This run uses the IHP SG13G2 PDK with a modified .lib file. The gates' delay, capacitance and power values were changed, so the results differ from those of the original IHP SG13G2. The other PDK files (.lef, .gds, wire RC) are unchanged.

[config.mk]
export PLATFORM = ihp-sg13g2
export DESIGN_NAME = sap_trace_buffer
export DESIGN_NICKNAME = d
export VERILOG_FILES = /design/src/rtl/sap_trace_buffer.sv
export SDC_FILE = /design/constraint.sdc
export NUM_CORES = 1
export LEC_CHECK = 0
export BUFFER_PORTS_ARGS = -buffer_cell sg13g2_buf_4
export CORE_MARGIN = 25
export CORE_UTILIZATION = 45
export CTS_CLUSTER_DIAMETER = 30
export DETAILED_ROUTE_END_ITERATION = 10
export HOLD_SLACK_MARGIN = 0.1
export LIB_FILES = /design/modified/sg13g2_stdcell_typ_1p20V_25C.lib
export PLACE_DENSITY = 0.64
export REMOVE_ABC_BUFFERS = 1
export SLEW_MARGIN = 0
export SYNTH_ARGS = -nofsm -noshare
export SYNTH_HDL_FRONTEND = slang
export SYNTH_SLANG_ARGS = --single-unit
[constraint.sdc]
create_clock -name clk -period 4.88 [get_ports clk]
set_input_delay 1.22 -clock clk [delete_from_list [all_inputs] [get_ports clk]]
set_output_delay 1.22 -clock clk [all_outputs]
set_load 0.05 [all_outputs]
[src/rtl/sap_trace_buffer.sv]
// Trigger-driven trace buffer for the SAP CPU: samples bus/control/MAR/IR into a
// ring while armed, freezes a fixed number of samples after a control-word match, then drains.
module sap_trace_buffer #(
    parameter int BUS_W        = 8,
    parameter int CTRL_W       = 16,
    parameter int ADDR_W       = 4,
    parameter int DEPTH        = 16,
    parameter int POST_SAMPLES = 4,
    parameter int REC_W        = 1 + ADDR_W + 2 * BUS_W + CTRL_W,
    parameter int CNT_W        = $clog2(DEPTH) + 1
) (
    input  logic              clk,
    input  logic              clr,
    input  logic [BUS_W-1:0]  bus,
    input  logic [CTRL_W-1:0] ctrl_state,
    input  logic [ADDR_W-1:0] mem_address_data,
    input  logic [BUS_W-1:0]  instruction_data,
    input  logic              arm,
    input  logic [CTRL_W-1:0] trig_mask,
    input  logic [CTRL_W-1:0] trig_value,
    input  logic              rd_ready,
    output logic              rd_valid,
    output logic [REC_W-1:0]  rd_data,
    output logic              rd_last,
    output logic [1:0]        state,
    output logic [CNT_W-1:0]  fill
);

    localparam int PTR_W = $clog2(DEPTH);

    typedef enum logic [1:0] {
        ST_IDLE  = 2'd0,
        ST_ARMED = 2'd1,
        ST_POST  = 2'd2,
        ST_DRAIN = 2'd3
    } state_t;

    state_t             state_q, state_d;
    logic [PTR_W-1:0]   wr_ptr_q, wr_ptr_d;
    logic [PTR_W-1:0]   rd_ptr_q, rd_ptr_d;
    logic [CNT_W-1:0]   fill_q, fill_d;
    logic [CNT_W-1:0]   post_q, post_d;
    logic [REC_W-1:0]   mem_q [DEPTH];

    logic               match_s;
    logic               flag_s;
    logic               wr_en_s;
    logic [CNT_W-1:0]   fill_inc_s;
    logic [REC_W-1:0]   sample_s;
    logic               rd_valid_s;

    assign match_s    = ((ctrl_state & trig_mask) == (trig_value & trig_mask));
    assign sample_s   = {flag_s, mem_address_data, instruction_data, bus, ctrl_state};
    // Once the ring is full, new samples overwrite the oldest and the count stays at DEPTH.
    assign fill_inc_s = (fill_q == CNT_W'(DEPTH)) ? fill_q : fill_q + CNT_W'(1);
    assign rd_valid_s = (state_q == ST_DRAIN) && (fill_q != {CNT_W{1'b0}});

    // Next-state, pointer and counter logic for the capture/drain sequence.
    always_comb begin
        state_d  = state_q;
        wr_ptr_d = wr_ptr_q;
        rd_ptr_d = rd_ptr_q;
        fill_d   = fill_q;
        post_d   = post_q;
        wr_en_s  = 1'b0;
        flag_s   = 1'b0;
        case (state_q)
            ST_IDLE: begin
                if (arm) begin
                    state_d  = ST_ARMED;
                    fill_d   = {CNT_W{1'b0}};
                    wr_ptr_d = {PTR_W{1'b0}};
                end else begin
                    state_d  = ST_IDLE;
                end
            end
            ST_ARMED: begin
                wr_en_s  = 1'b1;
                flag_s   = match_s;
                wr_ptr_d = wr_ptr_q + PTR_W'(1);
                fill_d   = fill_inc_s;
                if (match_s) begin
                    if (POST_SAMPLES == 0) begin
                        state_d  = ST_DRAIN;
                        rd_ptr_d = wr_ptr_d - fill_d[PTR_W-1:0];
                    end else begin
                        state_d  = ST_POST;
                        post_d   = CNT_W'(POST_SAMPLES);
                    end
                end else begin
                    state_d = ST_ARMED;
                end
            end
            ST_POST: begin
                wr_en_s  = 1'b1;
                flag_s   = 1'b0;
                wr_ptr_d = wr_ptr_q + PTR_W'(1);
                fill_d   = fill_inc_s;
                post_d   = post_q - CNT_W'(1);
                if (post_q <= CNT_W'(1)) begin
                    // Oldest record sits fill entries behind the frozen write pointer.
                    state_d  = ST_DRAIN;
                    rd_ptr_d = wr_ptr_d - fill_d[PTR_W-1:0];
                end else begin
                    state_d = ST_POST;
                end
            end
            ST_DRAIN: begin
                if (rd_valid_s && rd_ready) begin
                    rd_ptr_d = rd_ptr_q + PTR_W'(1);
                    fill_d   = fill_q - CNT_W'(1);
                    if (fill_q == CNT_W'(1)) begin
                        state_d = ST_IDLE;
                    end else begin
                        state_d = ST_DRAIN;
                    end
                end else if (!rd_valid_s) begin
                    state_d = ST_IDLE;
                end else begin
                    state_d = ST_DRAIN;
                end
            end
            default: begin
                state_d = ST_IDLE;
            end
        endcase
    end

    // Control registers with asynchronous clear.
    always_ff @(posedge clk or negedge clr) begin
        if (!clr) begin
            state_q  <= ST_IDLE;
            wr_ptr_q <= {PTR_W{1'b0}};
            rd_ptr_q <= {PTR_W{1'b0}};
            fill_q   <= {CNT_W{1'b0}};
            post_q   <= {CNT_W{1'b0}};
        end else begin
            state_q  <= state_d;
            wr_ptr_q <= wr_ptr_d;
            rd_ptr_q <= rd_ptr_d;
            fill_q   <= fill_d;
            post_q   <= post_d;
        end
    end

    // Sample storage; contents survive clear and are never read outside a drain.
    always_ff @(posedge clk) begin
        if (wr_en_s) begin
            mem_q[wr_ptr_q] <= sample_s;
        end
    end

    assign rd_valid = rd_valid_s;
    assign rd_data  = rd_valid_s ? mem_q[rd_ptr_q] : {REC_W{1'b0}};
    assign rd_last  = rd_valid_s && (fill_q == CNT_W'(1));
    assign state    = state_q;
    assign fill     = fill_q;

endmodule

[ihp-sg13g2_excerpts/config.mk]
# Some lines of ihp-sg13g2/config.mk
# The design's config.mk overrides what is set with ?=.
export DONT_USE_CELLS += \
sg13g2_lgcp_1 \
sg13g2_sighold \
sg13g2_slgcp_1 \
sg13g2_dfrbp_2
export MIN_ROUTING_LAYER    ?= Metal2
export MAX_ROUTING_LAYER    ?= Metal5
[ihp-sg13g2_excerpts/tech.lef]
# Some lines of ihp-sg13g2/lef/sg13g2_tech.lef
LAYER Metal1
  TYPE ROUTING ;
  DIRECTION HORIZONTAL ;
  PITCH 0.42 ;
  WIDTH 0.16 ;
END Metal1
LAYER Metal2
  TYPE ROUTING ;
  DIRECTION VERTICAL ;
  PITCH 0.48 ;
  WIDTH 0.20 ;
END Metal2
LAYER Metal3
  TYPE ROUTING ;
  DIRECTION HORIZONTAL ;
  PITCH 0.42 ;
  WIDTH 0.20 ;
END Metal3
LAYER Metal4
  TYPE ROUTING ;
  DIRECTION VERTICAL ;
  PITCH 0.48 ;
  WIDTH 0.20 ;
END Metal4
LAYER Metal5
  TYPE ROUTING ;
  DIRECTION HORIZONTAL ;
  PITCH 0.42 ;
  WIDTH 0.20 ;
END Metal5
# Some lines of ihp-sg13g2/lef/sg13g2_stdcell.lef
SITE CoreSite
  CLASS CORE ;
  SIZE 0.48 BY 3.78 ;
END CoreSite
[ihp-sg13g2_excerpts/setRC.tcl]
# Some lines of ihp-sg13g2/setRC.tcl
# Resistance in kohm and capacitance in pF, per um of wire. Final timing uses extracted values instead.
set_layer_rc -layer Metal2 -resistance 2.53519E-03 -capacitance 1.69121E-04
set_layer_rc -layer Metal3 -resistance 1.54329E-03 -capacitance 1.82832E-04
set_layer_rc -layer Metal4 -resistance 6.31424E-04 -capacitance 1.66454E-04
set_layer_rc -layer Metal5 -resistance 6.84051E-04 -capacitance 8.57431E-05
set_wire_rc -signal -resistance 2.07259E-03 -capacitance 1.73072E-04
set_wire_rc -clock -resistance 2.48603E-03 -capacitance 1.44812E-04
[ihp-sg13g2_excerpts/modified/cells.lib]
/* modified .lib: these are not the original PDK's values */
/* Excerpt of the modified library that the flow read. Cells: for some kinds of gate, the type with
   the most total area after synthesis. It also covers part of the worst setup path after layout.
   Delay tables are given for some arcs of that path, cut to the rows and columns near its slews and
   loads. Where several tables fit an arc's edges, the slowest sets its delay; tables that set no
   delay on this path are left out. The other tables are samples, cut to their first index points.
   Other cells, attributes and tables are omitted. */
/* /design/modified/sg13g2_stdcell_typ_1p20V_25C.lib (modified) */
library (sg13g2_stdcell_typ_1p20V_25C) {
  delay_model : table_lookup;
  capacitive_load_unit (1,pf);
  leakage_power_unit : "1pW";
  time_unit : "1ns";
  voltage_unit : "1V";
  nom_voltage : 1.2;
  power_lut_template (POWER_7x7ds1) {
    variable_1 : input_transition_time;
    variable_2 : total_output_net_capacitance;
  }
  lu_table_template (TIMING_DELAY_7x7ds1) {
    variable_1 : input_net_transition;
    variable_2 : total_output_net_capacitance;
  }
  power_lut_template (passive_POWER_7x1ds1) {
    variable_1 : input_transition_time;
  }
  cell (sg13g2_a21oi_1) {
    area : 9.072;
    cell_leakage_power : 153.399;
    pin (Y) {
      direction : "output";
      function : "!((A1*A2)+B1)";
      timing () {
        related_pin : "A1";
        timing_sense : negative_unate;
        timing_type : combinational;
        cell_rise (TIMING_DELAY_7x7ds1) {
          index_1 ("0.0186, 0.0966");
          index_2 ("0.001, 0.0234, 0.039");
          values ( \
            "0.0755254, 0.287712, 0.432665", \
            "0.116963, 0.339971, 0.485607" \
          );
        }
      }
    }
    pin (A1) {
      direction : "input";
      capacitance : 0.00424963;
      rise_capacitance : 0.00421015;
      fall_capacitance : 0.00428911;
    }
    pin (A2) {
      direction : "input";
      capacitance : 0.00429978;
      rise_capacitance : 0.00436511;
      fall_capacitance : 0.00423446;
    }
    pin (B1) {
      direction : "input";
      capacitance : 0.00405839;
      rise_capacitance : 0.00415781;
      fall_capacitance : 0.00395898;
    }
  }
  cell (sg13g2_and2_1) {
    area : 9.072;
    cell_leakage_power : 138.986;
    pin (X) {
      direction : "output";
      function : "(A*B)";
      timing () {
        related_pin : "A";
        timing_sense : positive_unate;
        timing_type : combinational;
        cell_rise (TIMING_DELAY_7x7ds1) {
          index_1 ("0.0186, 0.0966");
          index_2 ("0.001, 0.0234");
          values ( \
            "0.0662975, 0.135082", \
            "0.0984872, 0.168245" \
          );
        }
      }
    }
    pin (A) {
      direction : "input";
      capacitance : 0.00358501;
      rise_capacitance : 0.00358756;
      fall_capacitance : 0.00358244;
    }
    pin (B) {
      direction : "input";
      capacitance : 0.00357593;
      rise_capacitance : 0.00365119;
      fall_capacitance : 0.00350066;
    }
  }
  cell (sg13g2_buf_1) {
    area : 7.2576;
    cell_leakage_power : 107.007;
    pin (X) {
      direction : "output";
      function : "A";
      timing () {
        related_pin : "A";
        timing_sense : positive_unate;
        timing_type : combinational;
        cell_rise (TIMING_DELAY_7x7ds1) {
          index_1 ("0.3294, 0.6408, 1.263");
          index_2 ("0.039, 0.0648, 0.108, 0.18, 0.3");
          values ( \
            "0.268343, 0.346399, 0.477234, 0.695518, 1.05922", \
            "0.318408, 0.396364, 0.526713, 0.744858, 1.1081", \
            "0.390441, 0.467776, 0.598301, 0.815312, 1.17779" \
          );
        }
      }
      internal_power () {
        related_pin : "A";
        rise_power (POWER_7x7ds1) {
          index_1 ("0.0186, 0.0966, 0.174");
          index_2 ("0.001, 0.0234, 0.039");
          values ( \
            "0.00531441, 0.00569571, 0.00568592", \
            "0.00506204, 0.00537457, 0.005446", \
            "0.00509737, 0.00532664, 0.00533466" \
          );
        }
      }
    }
    pin (A) {
      direction : "input";
      capacitance : 0.00316875;
      rise_capacitance : 0.00320982;
      fall_capacitance : 0.00312767;
    }
  }
  cell (sg13g2_buf_4) {
    area : 14.5152;
    pin (X) {
      direction : "output";
      function : "A";
      timing () {
        related_pin : "A";
        timing_sense : positive_unate;
        timing_type : combinational;
        cell_fall (TIMING_DELAY_7x7ds1) {
          index_1 ("0.0186, 0.0966");
          index_2 ("0.001, 0.0936, 0.156");
          values ( \
            "0.0680646, 0.138044, 0.176644", \
            "0.108831, 0.17991, 0.218681" \
          );
        }
      }
    }
    pin (A) {
      direction : "input";
      capacitance : 0.00518301;
      rise_capacitance : 0.00540288;
      fall_capacitance : 0.00496315;
    }
  }
  cell (sg13g2_dfrbpq_1) {
    area : 48.9888;
    cell_leakage_power : 765.774;
    pin (Q) {
      direction : "output";
      function : "IQ";
      timing () {
        related_pin : "CLK";
        timing_sense : non_unate;
        timing_type : rising_edge;
        cell_rise (TIMING_DELAY_7x7ds1) {
          index_1 ("0.0186, 0.0966");
          index_2 ("0.039, 0.0648, 0.108");
          values ( \
            "0.386713, 0.491643, 0.666175", \
            "0.442576, 0.546983, 0.72163" \
          );
        }
      }
    }
    pin (CLK) {
      direction : "input";
      capacitance : 0.00307434;
      rise_capacitance : 0.00329598;
      fall_capacitance : 0.00281577;
      internal_power () {
        rise_power (passive_POWER_7x1ds1) {
          index_1 ("0.0186, 0.0966, 0.174");
          values ( \
            "0.00872697, 0.0084218, 0.00844265" \
          );
        }
      }
    }
    pin (D) {
      direction : "input";
      capacitance : 0.00157578;
      rise_capacitance : 0.00156458;
      fall_capacitance : 0.00158699;
    }
    pin (RESET_B) {
      direction : "input";
      capacitance : 0.00564619;
      rise_capacitance : 0.00565721;
      fall_capacitance : 0.005637;
    }
    ff (IQ,IQN) {
      clear : "RESET_B'";
      clocked_on : "CLK";
      next_state : "D";
    }
  }
  cell (sg13g2_inv_1) {
    area : 5.4432;
    cell_leakage_power : 67.4134;
    pin (Y) {
      direction : "output";
      function : "!(A)";
      timing () {
        related_pin : "A";
        timing_sense : negative_unate;
        timing_type : combinational;
        cell_rise (TIMING_DELAY_7x7ds1) {
          index_1 ("0.0186, 0.0966");
          index_2 ("0.001, 0.0234, 0.039");
          values ( \
            "0.0267341, 0.110366, 0.166578", \
            "0.0517834, 0.165593, 0.224045" \
          );
        }
      }
    }
    pin (A) {
      direction : "input";
      capacitance : 0.0041578;
      rise_capacitance : 0.00423284;
      fall_capacitance : 0.00408278;
    }
  }
  cell (sg13g2_mux2_1) {
    area : 18.144;
    cell_leakage_power : 305.46;
    pin (X) {
      direction : "output";
      function : "(!S*A0)+(S*A1)";
      internal_power () {
        related_pin : "S";
        rise_power (POWER_7x7ds1) {
          index_1 ("0.0186, 0.0966");
          index_2 ("0.001, 0.0234");
          values ( \
            "0.0137059, 0.0142806", \
            "0.013568, 0.0141136" \
          );
        }
      }
    }
    pin (A0) {
      direction : "input";
      capacitance : 0.00350349;
      rise_capacitance : 0.00355699;
      fall_capacitance : 0.00344998;
    }
    pin (A1) {
      direction : "input";
      capacitance : 0.00363461;
      rise_capacitance : 0.00368789;
      fall_capacitance : 0.00358132;
    }
    pin (S) {
      direction : "input";
      capacitance : 0.00636339;
      rise_capacitance : 0.0064217;
      fall_capacitance : 0.00630508;
    }
  }
  cell (sg13g2_mux4_1) {
    area : 38.1024;
    pin (X) {
      direction : "output";
      function : "(A0*(!S0*!S1))+(A1*(S0*!S1))+(A2*(!S0*S1))+(A3*(S0*S1))";
      timing () {
        related_pin : "A3";
        timing_sense : positive_unate;
        timing_type : combinational;
        cell_fall (TIMING_DELAY_7x7ds1) {
          index_1 ("0.0186, 0.0966");
          index_2 ("0.001, 0.0234");
          values ( \
            "0.216274, 0.318265", \
            "0.254807, 0.35662" \
          );
        }
      }
      timing () {
        related_pin : "S0";
        timing_sense : negative_unate;
        timing_type : combinational;
        when : "(A2 * !A3 * S1)";
        cell_fall (TIMING_DELAY_7x7ds1) {
          index_1 ("0.3294, 0.6408, 1.263");
          index_2 ("0.001, 0.0234");
          values ( \
            "0.374028, 0.475489", \
            "0.443985, 0.545783", \
            "0.545565, 0.648039" \
          );
        }
      }
    }
    pin (A0) {
      direction : "input";
      capacitance : 0.00350582;
      rise_capacitance : 0.00356061;
      fall_capacitance : 0.00345104;
    }
    pin (A1) {
      direction : "input";
      capacitance : 0.00347727;
      rise_capacitance : 0.00352869;
      fall_capacitance : 0.00342586;
    }
    pin (A2) {
      direction : "input";
      capacitance : 0.00350412;
      rise_capacitance : 0.00355673;
      fall_capacitance : 0.00345152;
    }
    pin (A3) {
      direction : "input";
      capacitance : 0.00358194;
      rise_capacitance : 0.00363307;
      fall_capacitance : 0.0035308;
    }
    pin (S0) {
      direction : "input";
      capacitance : 0.0103935;
      rise_capacitance : 0.0123866;
      fall_capacitance : 0.00840029;
    }
    pin (S1) {
      direction : "input";
      capacitance : 0.00632274;
      rise_capacitance : 0.00639236;
      fall_capacitance : 0.00625313;
    }
  }
  cell (sg13g2_nand2_1) {
    area : 7.2576;
    cell_leakage_power : 60.9342;
    pin (Y) {
      direction : "output";
      function : "!(A*B)";
      timing () {
        related_pin : "A";
        timing_sense : negative_unate;
        timing_type : combinational;
        cell_rise (TIMING_DELAY_7x7ds1) {
          index_1 ("0.0186, 0.0966, 0.174");
          index_2 ("0.001, 0.0234");
          values ( \
            "0.0345314, 0.132028", \
            "0.0664325, 0.19686", \
            "0.0823525, 0.248228" \
          );
        }
      }
    }
    pin (A) {
      direction : "input";
      capacitance : 0.00349198;
      rise_capacitance : 0.00354244;
      fall_capacitance : 0.00344151;
    }
    pin (B) {
      direction : "input";
      capacitance : 0.00360353;
      rise_capacitance : 0.0037462;
      fall_capacitance : 0.00346084;
    }
  }
  cell (sg13g2_nor2b_1) {
    area : 9.072;
    cell_leakage_power : 197.992;
    pin (Y) {
      direction : "output";
      function : "!(A+!B_N)";
      timing () {
        related_pin : "B_N";
        timing_sense : positive_unate;
        timing_type : combinational;
        cell_fall (TIMING_DELAY_7x7ds1) {
          index_1 ("0.0186, 0.0966");
          index_2 ("0.001, 0.0234, 0.039");
          values ( \
            "0.0813216, 0.155828, 0.204123", \
            "0.127407, 0.203543, 0.251945" \
          );
        }
      }
    }
    pin (A) {
      direction : "input";
      capacitance : 0.00347894;
      rise_capacitance : 0.00356688;
      fall_capacitance : 0.003391;
    }
    pin (B_N) {
      direction : "input";
      capacitance : 0.00269646;
      rise_capacitance : 0.00273239;
      fall_capacitance : 0.00266053;
    }
  }
  cell (sg13g2_o21ai_1) {
    area : 9.072;
    cell_leakage_power : 96.2464;
    pin (Y) {
      direction : "output";
      function : "!((A1+A2)*B1)";
      timing () {
        related_pin : "A1";
        timing_sense : negative_unate;
        timing_type : combinational;
        cell_rise (TIMING_DELAY_7x7ds1) {
          index_1 ("0.0186, 0.0966");
          index_2 ("0.001, 0.0234, 0.039");
          values ( \
            "0.0755309, 0.252699, 0.374012", \
            "0.107744, 0.289316, 0.410949" \
          );
        }
      }
    }
    pin (A1) {
      direction : "input";
      capacitance : 0.00343898;
      rise_capacitance : 0.00353346;
      fall_capacitance : 0.0033445;
    }
    pin (A2) {
      direction : "input";
      capacitance : 0.00340741;
      rise_capacitance : 0.00359809;
      fall_capacitance : 0.00321673;
    }
    pin (B1) {
      direction : "input";
      capacitance : 0.00327382;
      rise_capacitance : 0.00336561;
      fall_capacitance : 0.00318203;
    }
  }
  cell (sg13g2_or2_1) {
    area : 9.072;
    cell_leakage_power : 141.321;
    pin (X) {
      direction : "output";
      function : "(A+B)";
      timing () {
        related_pin : "A";
        timing_sense : positive_unate;
        timing_type : combinational;
        cell_rise (TIMING_DELAY_7x7ds1) {
          index_1 ("0.0186, 0.0966");
          index_2 ("0.001, 0.0234, 0.039");
          values ( \
            "0.0552394, 0.119894, 0.162459", \
            "0.0916598, 0.156827, 0.199444" \
          );
        }
      }
    }
    pin (A) {
      direction : "input";
      capacitance : 0.0029625;
      rise_capacitance : 0.00295116;
      fall_capacitance : 0.00297383;
    }
    pin (B) {
      direction : "input";
      capacitance : 0.00275654;
      rise_capacitance : 0.00281875;
      fall_capacitance : 0.00269432;
    }
  }
  cell (sg13g2_tiehi) {
    area : 7.2576;
    cell_leakage_power : 86.5185;
    pin (L_HI) {
      direction : "output";
      function : "1";
    }
  }
  cell (sg13g2_xor2_1) {
    area : 14.5152;
    cell_leakage_power : 151.55;
    pin (X) {
      direction : "output";
      function : "(A^B)";
      timing () {
        related_pin : "A";
        timing_sense : non_unate;
        timing_type : combinational;
        cell_rise (TIMING_DELAY_7x7ds1) {
          index_1 ("0.0186, 0.0966, 0.174");
          index_2 ("0.001, 0.0234");
          values ( \
            "0.103358, 0.335574", \
            "0.153718, 0.39383", \
            "0.184536, 0.442869" \
          );
        }
      }
    }
    pin (A) {
      direction : "input";
      capacitance : 0.00677942;
      rise_capacitance : 0.00686011;
      fall_capacitance : 0.00669872;
    }
    pin (B) {
      direction : "input";
      capacitance : 0.00606002;
      rise_capacitance : 0.00615579;
      fall_capacitance : 0.00596425;
    }
  }
}
Results with the modified .lib:
# Cells and area after synthesis, for the excerpt's cell types
[synth_cell_usage] lib_cell="dfrbpq_1" count=612 total_area_um2=29981.1
[synth_cell_usage] lib_cell="mux2_1" count=581 total_area_um2=10541.7
[synth_cell_usage] lib_cell="mux4_1" count=185 total_area_um2=7048.9
[synth_cell_usage] lib_cell="buf_1" count=140 total_area_um2=1016.1
[synth_cell_usage] lib_cell="buf_4" count=42 total_area_um2=609.6
[synth_cell_usage] lib_cell="nor2b_1" count=43 total_area_um2=390.1
[synth_cell_usage] lib_cell="o21ai_1" count=36 total_area_um2=326.6
[synth_cell_usage] lib_cell="xor2_1" count=20 total_area_um2=290.3
[synth_cell_usage] lib_cell="nand2_1" count=25 total_area_um2=181.4
[synth_cell_usage] lib_cell="a21oi_1" count=15 total_area_um2=136.1
[synth_cell_usage] lib_cell="and2_1" count=14 total_area_um2=127.0
[synth_cell_usage] lib_cell="inv_1" count=18 total_area_um2=98.0
[synth_cell_usage] lib_cell="or2_1" count=4 total_area_um2=36.3
[synth_cell_usage] lib_cell="tiehi" count=1 total_area_um2=7.3
[synth_cell_usage] lib_cell="types not in the excerpt (17)" count=160 total_area_um2=1826.6
[synth_cell_usage] lib_cell="all cells" count=1896 total_area_um2=52617.1

# Slew, load and delay along the final worst setup path
# With extracted wires. A load is pins plus wire; the timer also models wire resistance, so a delay can differ from the table's value at that load.
[layout_launch] path_type="flip-flop to output port" launch_clock_arrival_ns=0.4938
[layout_path_arcs] lib_cell="dfrbpq_1" pins="CLK to Q" edges="rise to rise" input_wire_delay_ns=0.0000 in_slew_ns=0.0219 load_cap_pF=0.0668 arc_delay_ns=0.5013 t_out_ns=0.9951
[layout_path_arcs] lib_cell="buf_1" pins="A to X" edges="rise to rise" input_wire_delay_ns=0.0004 in_slew_ns=0.3996 load_cap_pF=0.1021 arc_delay_ns=0.4689 t_out_ns=1.4643
[layout_path_arcs] lib_cell="buf_1" pins="A to X" edges="rise to rise" input_wire_delay_ns=0.0023 in_slew_ns=0.4554 load_cap_pF=0.1183 arc_delay_ns=0.5272 t_out_ns=1.9938
[layout_path_arcs] lib_cell="mux4_1" pins="S0 to X" edges="rise to fall" input_wire_delay_ns=0.0006 in_slew_ns=0.5261 load_cap_pF=0.0062 arc_delay_ns=0.4416 t_out_ns=2.4361
[layout_path_arcs] lib_cell="mux4_1" pins="A3 to X" edges="fall to fall" input_wire_delay_ns=0.0001 in_slew_ns=0.0724 load_cap_pF=0.0065 arc_delay_ns=0.2677 t_out_ns=2.7039
[layout_path_arcs] lib_cell="nor2b_1" pins="B_N to Y" edges="fall to fall" input_wire_delay_ns=0.0001 in_slew_ns=0.0774 load_cap_pF=0.0060 arc_delay_ns=0.1328 t_out_ns=2.8368
[layout_path_arcs] lib_cell="buf_4" pins="A to X" edges="fall to fall" input_wire_delay_ns=0.0000 in_slew_ns=0.0540 load_cap_pF=0.0549 arc_delay_ns=0.1270 t_out_ns=2.9638
[layout_capture] arrival_time_ns=2.9647 required_ns=3.6600 setup_slack_ns=0.6953

Results with the modified .lib:
==> run metrics <==
failing checks fanout limit; fin crit period 4.18 ns; first-pass GRT wire length 154 mm; maximum vdd drop 0.00809 V; Well Taps 0; measured slew at the worst slew-check pin 0.673 ns; GP Congestion 0.518; initial core utilization 0.453; status complete, but fails checks; worst reg-to-reg setup slack 1.83 ns; initial antenna violation count 0; endpoint arrival time on the critical path 2.96 ns; gr ovfl total 0; Rows 90; TritonCTS Buffers 226; clock share of power 0.373; CTS tree built; Finished Core Util 0.610; pin count of the biggest net entering global routing 17; vias in the first global route 19445; synthesized area per cell 27.8 um^2; post-synthesis cell area 52600 um^2; post-synthesis mux area share 0.334; largest family of logic cells by synthesized area multiplexers; post-cts sizing count 0; Core ar. 116000 um^2; post-CTS setup buffer count 0; XOR/XNOR Fraction of Synth Area 0.00910; die area 154000 um^2; worst skew pair latency 0.51 ns; worst rel slew slack 0.732; Req. time, crit path 3.66 ns; # fillers 5253; Pwr per Cell Area 393 nW/um^2; H-Tree Depth 5; # DRC 0; CTS Root Cell buf_16; number of DRC markers in iteration 0 687; Sequential Power Share 0.329; max-cap viol count 0; DR pass1 iterations 4; final wirelength 103 mm; Total GRT Usage 0.0872; endpoints failing hold 0; Max Fclk 0.239 GHz; Mapped Cells 1896; IO Count 118; compound-cell area share of the yosys netlist 0.0149; vias per inst 5.73; RSZ-0062 raised after global routing false; Reg clk slew, reported paths 0.02 ns; Setup Skew 0.0190 ns; Die Y 392 um; final setup violating endpoints 0; PortBufs 117; Final Total Pwr 27.8 mW; share of layout cells above drive strength 1 0.160; Max FO, Critical Path 8; post-synthesis register bit count 612; max-fanout violation count 1; Comb pwr share 0.297; Vias 17230; leading cell type in the layout, fill and taps excluded dfrbpq_1; library cells used by synthesis 31; Net Sw Power 6.88 mW; detailed-placement wirelength estimate 73.8 mm; cts hold-fix bufs 0; final critical-path share of the clock period 0.858; post-synthesis simple-gate area fraction 0.0284; YS warnings 1; crit end category primary output; WL per Instance 34.2 um; final-stage net count 2938; Slew Viols, Final 0; # diodes 0; register area share after synthesis 0.570; commonest non-fill, non-tap cells in the layout dfrbpq_1 (612), tiehi (592), mux2_1 (581), buf_1 (275), buf_16 (241); Sw Ratio 0.247; Int Pwr 20.9 mW; Worst Hold Class flip-flop to flip-flop; die width 392 um; CP Launch Type flip-flop; area delta synth->final 34.5%; CP Class flip-flop to primary output; Leak Pwr 4980 nW; WHS 0.432 ns; antenna-violating nets left 0; clock sinks 612; clk buf depth 4
[critical path, cell delays in order (launching register included)]
cell      delay, ns
dfrbpq_1       0.50
buf_1          0.47
buf_1          0.53
mux4_1         0.44
mux4_1         0.27
nor2b_1        0.13
buf_4          0.13
[cell families after synthesis]
logic type / Yosys count
other: 1
and+or+nand+nor: 163
muxes: 766
buffers and inverters: 244
DFF: 612
AOI/OAI and AO/OA: 77
xor gates and xnor gates: 33
[registers in the layout, indices dropped and copies added (netlist names)]
register,cells
state,2
fill,5
wr_ptr_q,4
mem_q,592
post_q,5
rd_ptr_q,4
[path summary, 6_finish.rpt]
kind | from | end | depth (start not counted)
setup reg to reg | state[1]$_DFF_PN0_ | mem_q[5][16]$_DFFE_PP_ | 6
hold / removal | mem_q[9][36]$_DFFE_PP_ | mem_q[9][36]$_DFFE_PP_ | 2
min in group asynchronous | clr | fill[1]$_DFFE_PN0P_ | 1
max in group asynchronous | clr | state[0]$_DFF_PN0_ | 3
setup / recovery | rd_ptr_q[0]$_DFFE_PN0P_ | rd_data[14] | 6
hold reg to reg | mem_q[9][36]$_DFFE_PP_ | mem_q[9][36]$_DFFE_PP_ | 2
[metal layers]
metal   global-route usage  up-vias  wire [um]
Metal2               0.204     7988      54200
Metal4            0.000272        0        694
Metal1                   -     9138          -
Metal3               0.149      104      47900
Metal5                   0        -          0
[cell type report]
cell class | instances | area, um^2 | area share
clock buffers | 335 | 12200 | 0.172
clock inverters | 33 | 247 | 0.00349
inverters | 18 | 98.0 | 0.00138
multi-input cells | 1039 | 20300 | 0.287
flip-flops and latches | 612 | 30000 | 0.423
tie cells | 592 | 4300 | 0.0607
repair buffers | 377 | 3650 | 0.0516
[power groups by stage]
| stage | registers, mW | clock network [mW] | logic, mW |
|---|---|---|---|
| 6_report | 9.15 | 10.4 | 8.27 |
| 5_1_grt | 9.35 | 10.7 | 8.75 |
| 4_1_cts | 9.17 | 10.4 | 8.35 |
| 3_5_place_dp | 9.20 | 0 | 8.27 |
| 3_3_place_gp | 9.11 | 0 | 8.20 |
| 2_1_floorplan | 9.27 | 0 | 9.83 |
[cell usage after synthesis]
library cell	count	area, um^2
o21ai_1	36	327
nand2b_1	12	109
tiehi	1	7.26
mux2_1	581	10500
nand4_1	4	43.5
nor4_2	1	21.8
or2_1	4	36.3
mux4_1	185	7050
nand3_1	15	136
xnor2_1	13	189
or4_1	2	29.0
and2_1	14	127
nor2_1	17	123
buf_1	140	1020
a21o_1	7	88.9
and3_1	5	63.5
a22oi_1	12	130
a221oi_1	7	102
inv_1	18	98.0
nor3_2	4	65.3
a21oi_1	15	136
nor3_1	10	90.7
nor2b_1	43	390
buf_2	33	299
nand2_2	6	65.3
xor2_1	20	290
dfrbpq_1	612	30000
nor4_1	1	10.9
nand2_1	25	181
buf_8	11	259
buf_4	42	610
[through the flow]
step	std cells	worst slack, ns	instance area (um^2)	setup TNS [ns]
2_1_floorplan	2261	-6.43	54700	-257.73
3_3_place_gp	2638	1.09	58400	0
3_5_place_dp	2638	1.10	58400	0
4_1_cts	3006	0.578	70800	0
5_1_grt	3006	0.454	70800	0
6_report	3006	0.695	70800	0
(Power assumes the default switching activity.)
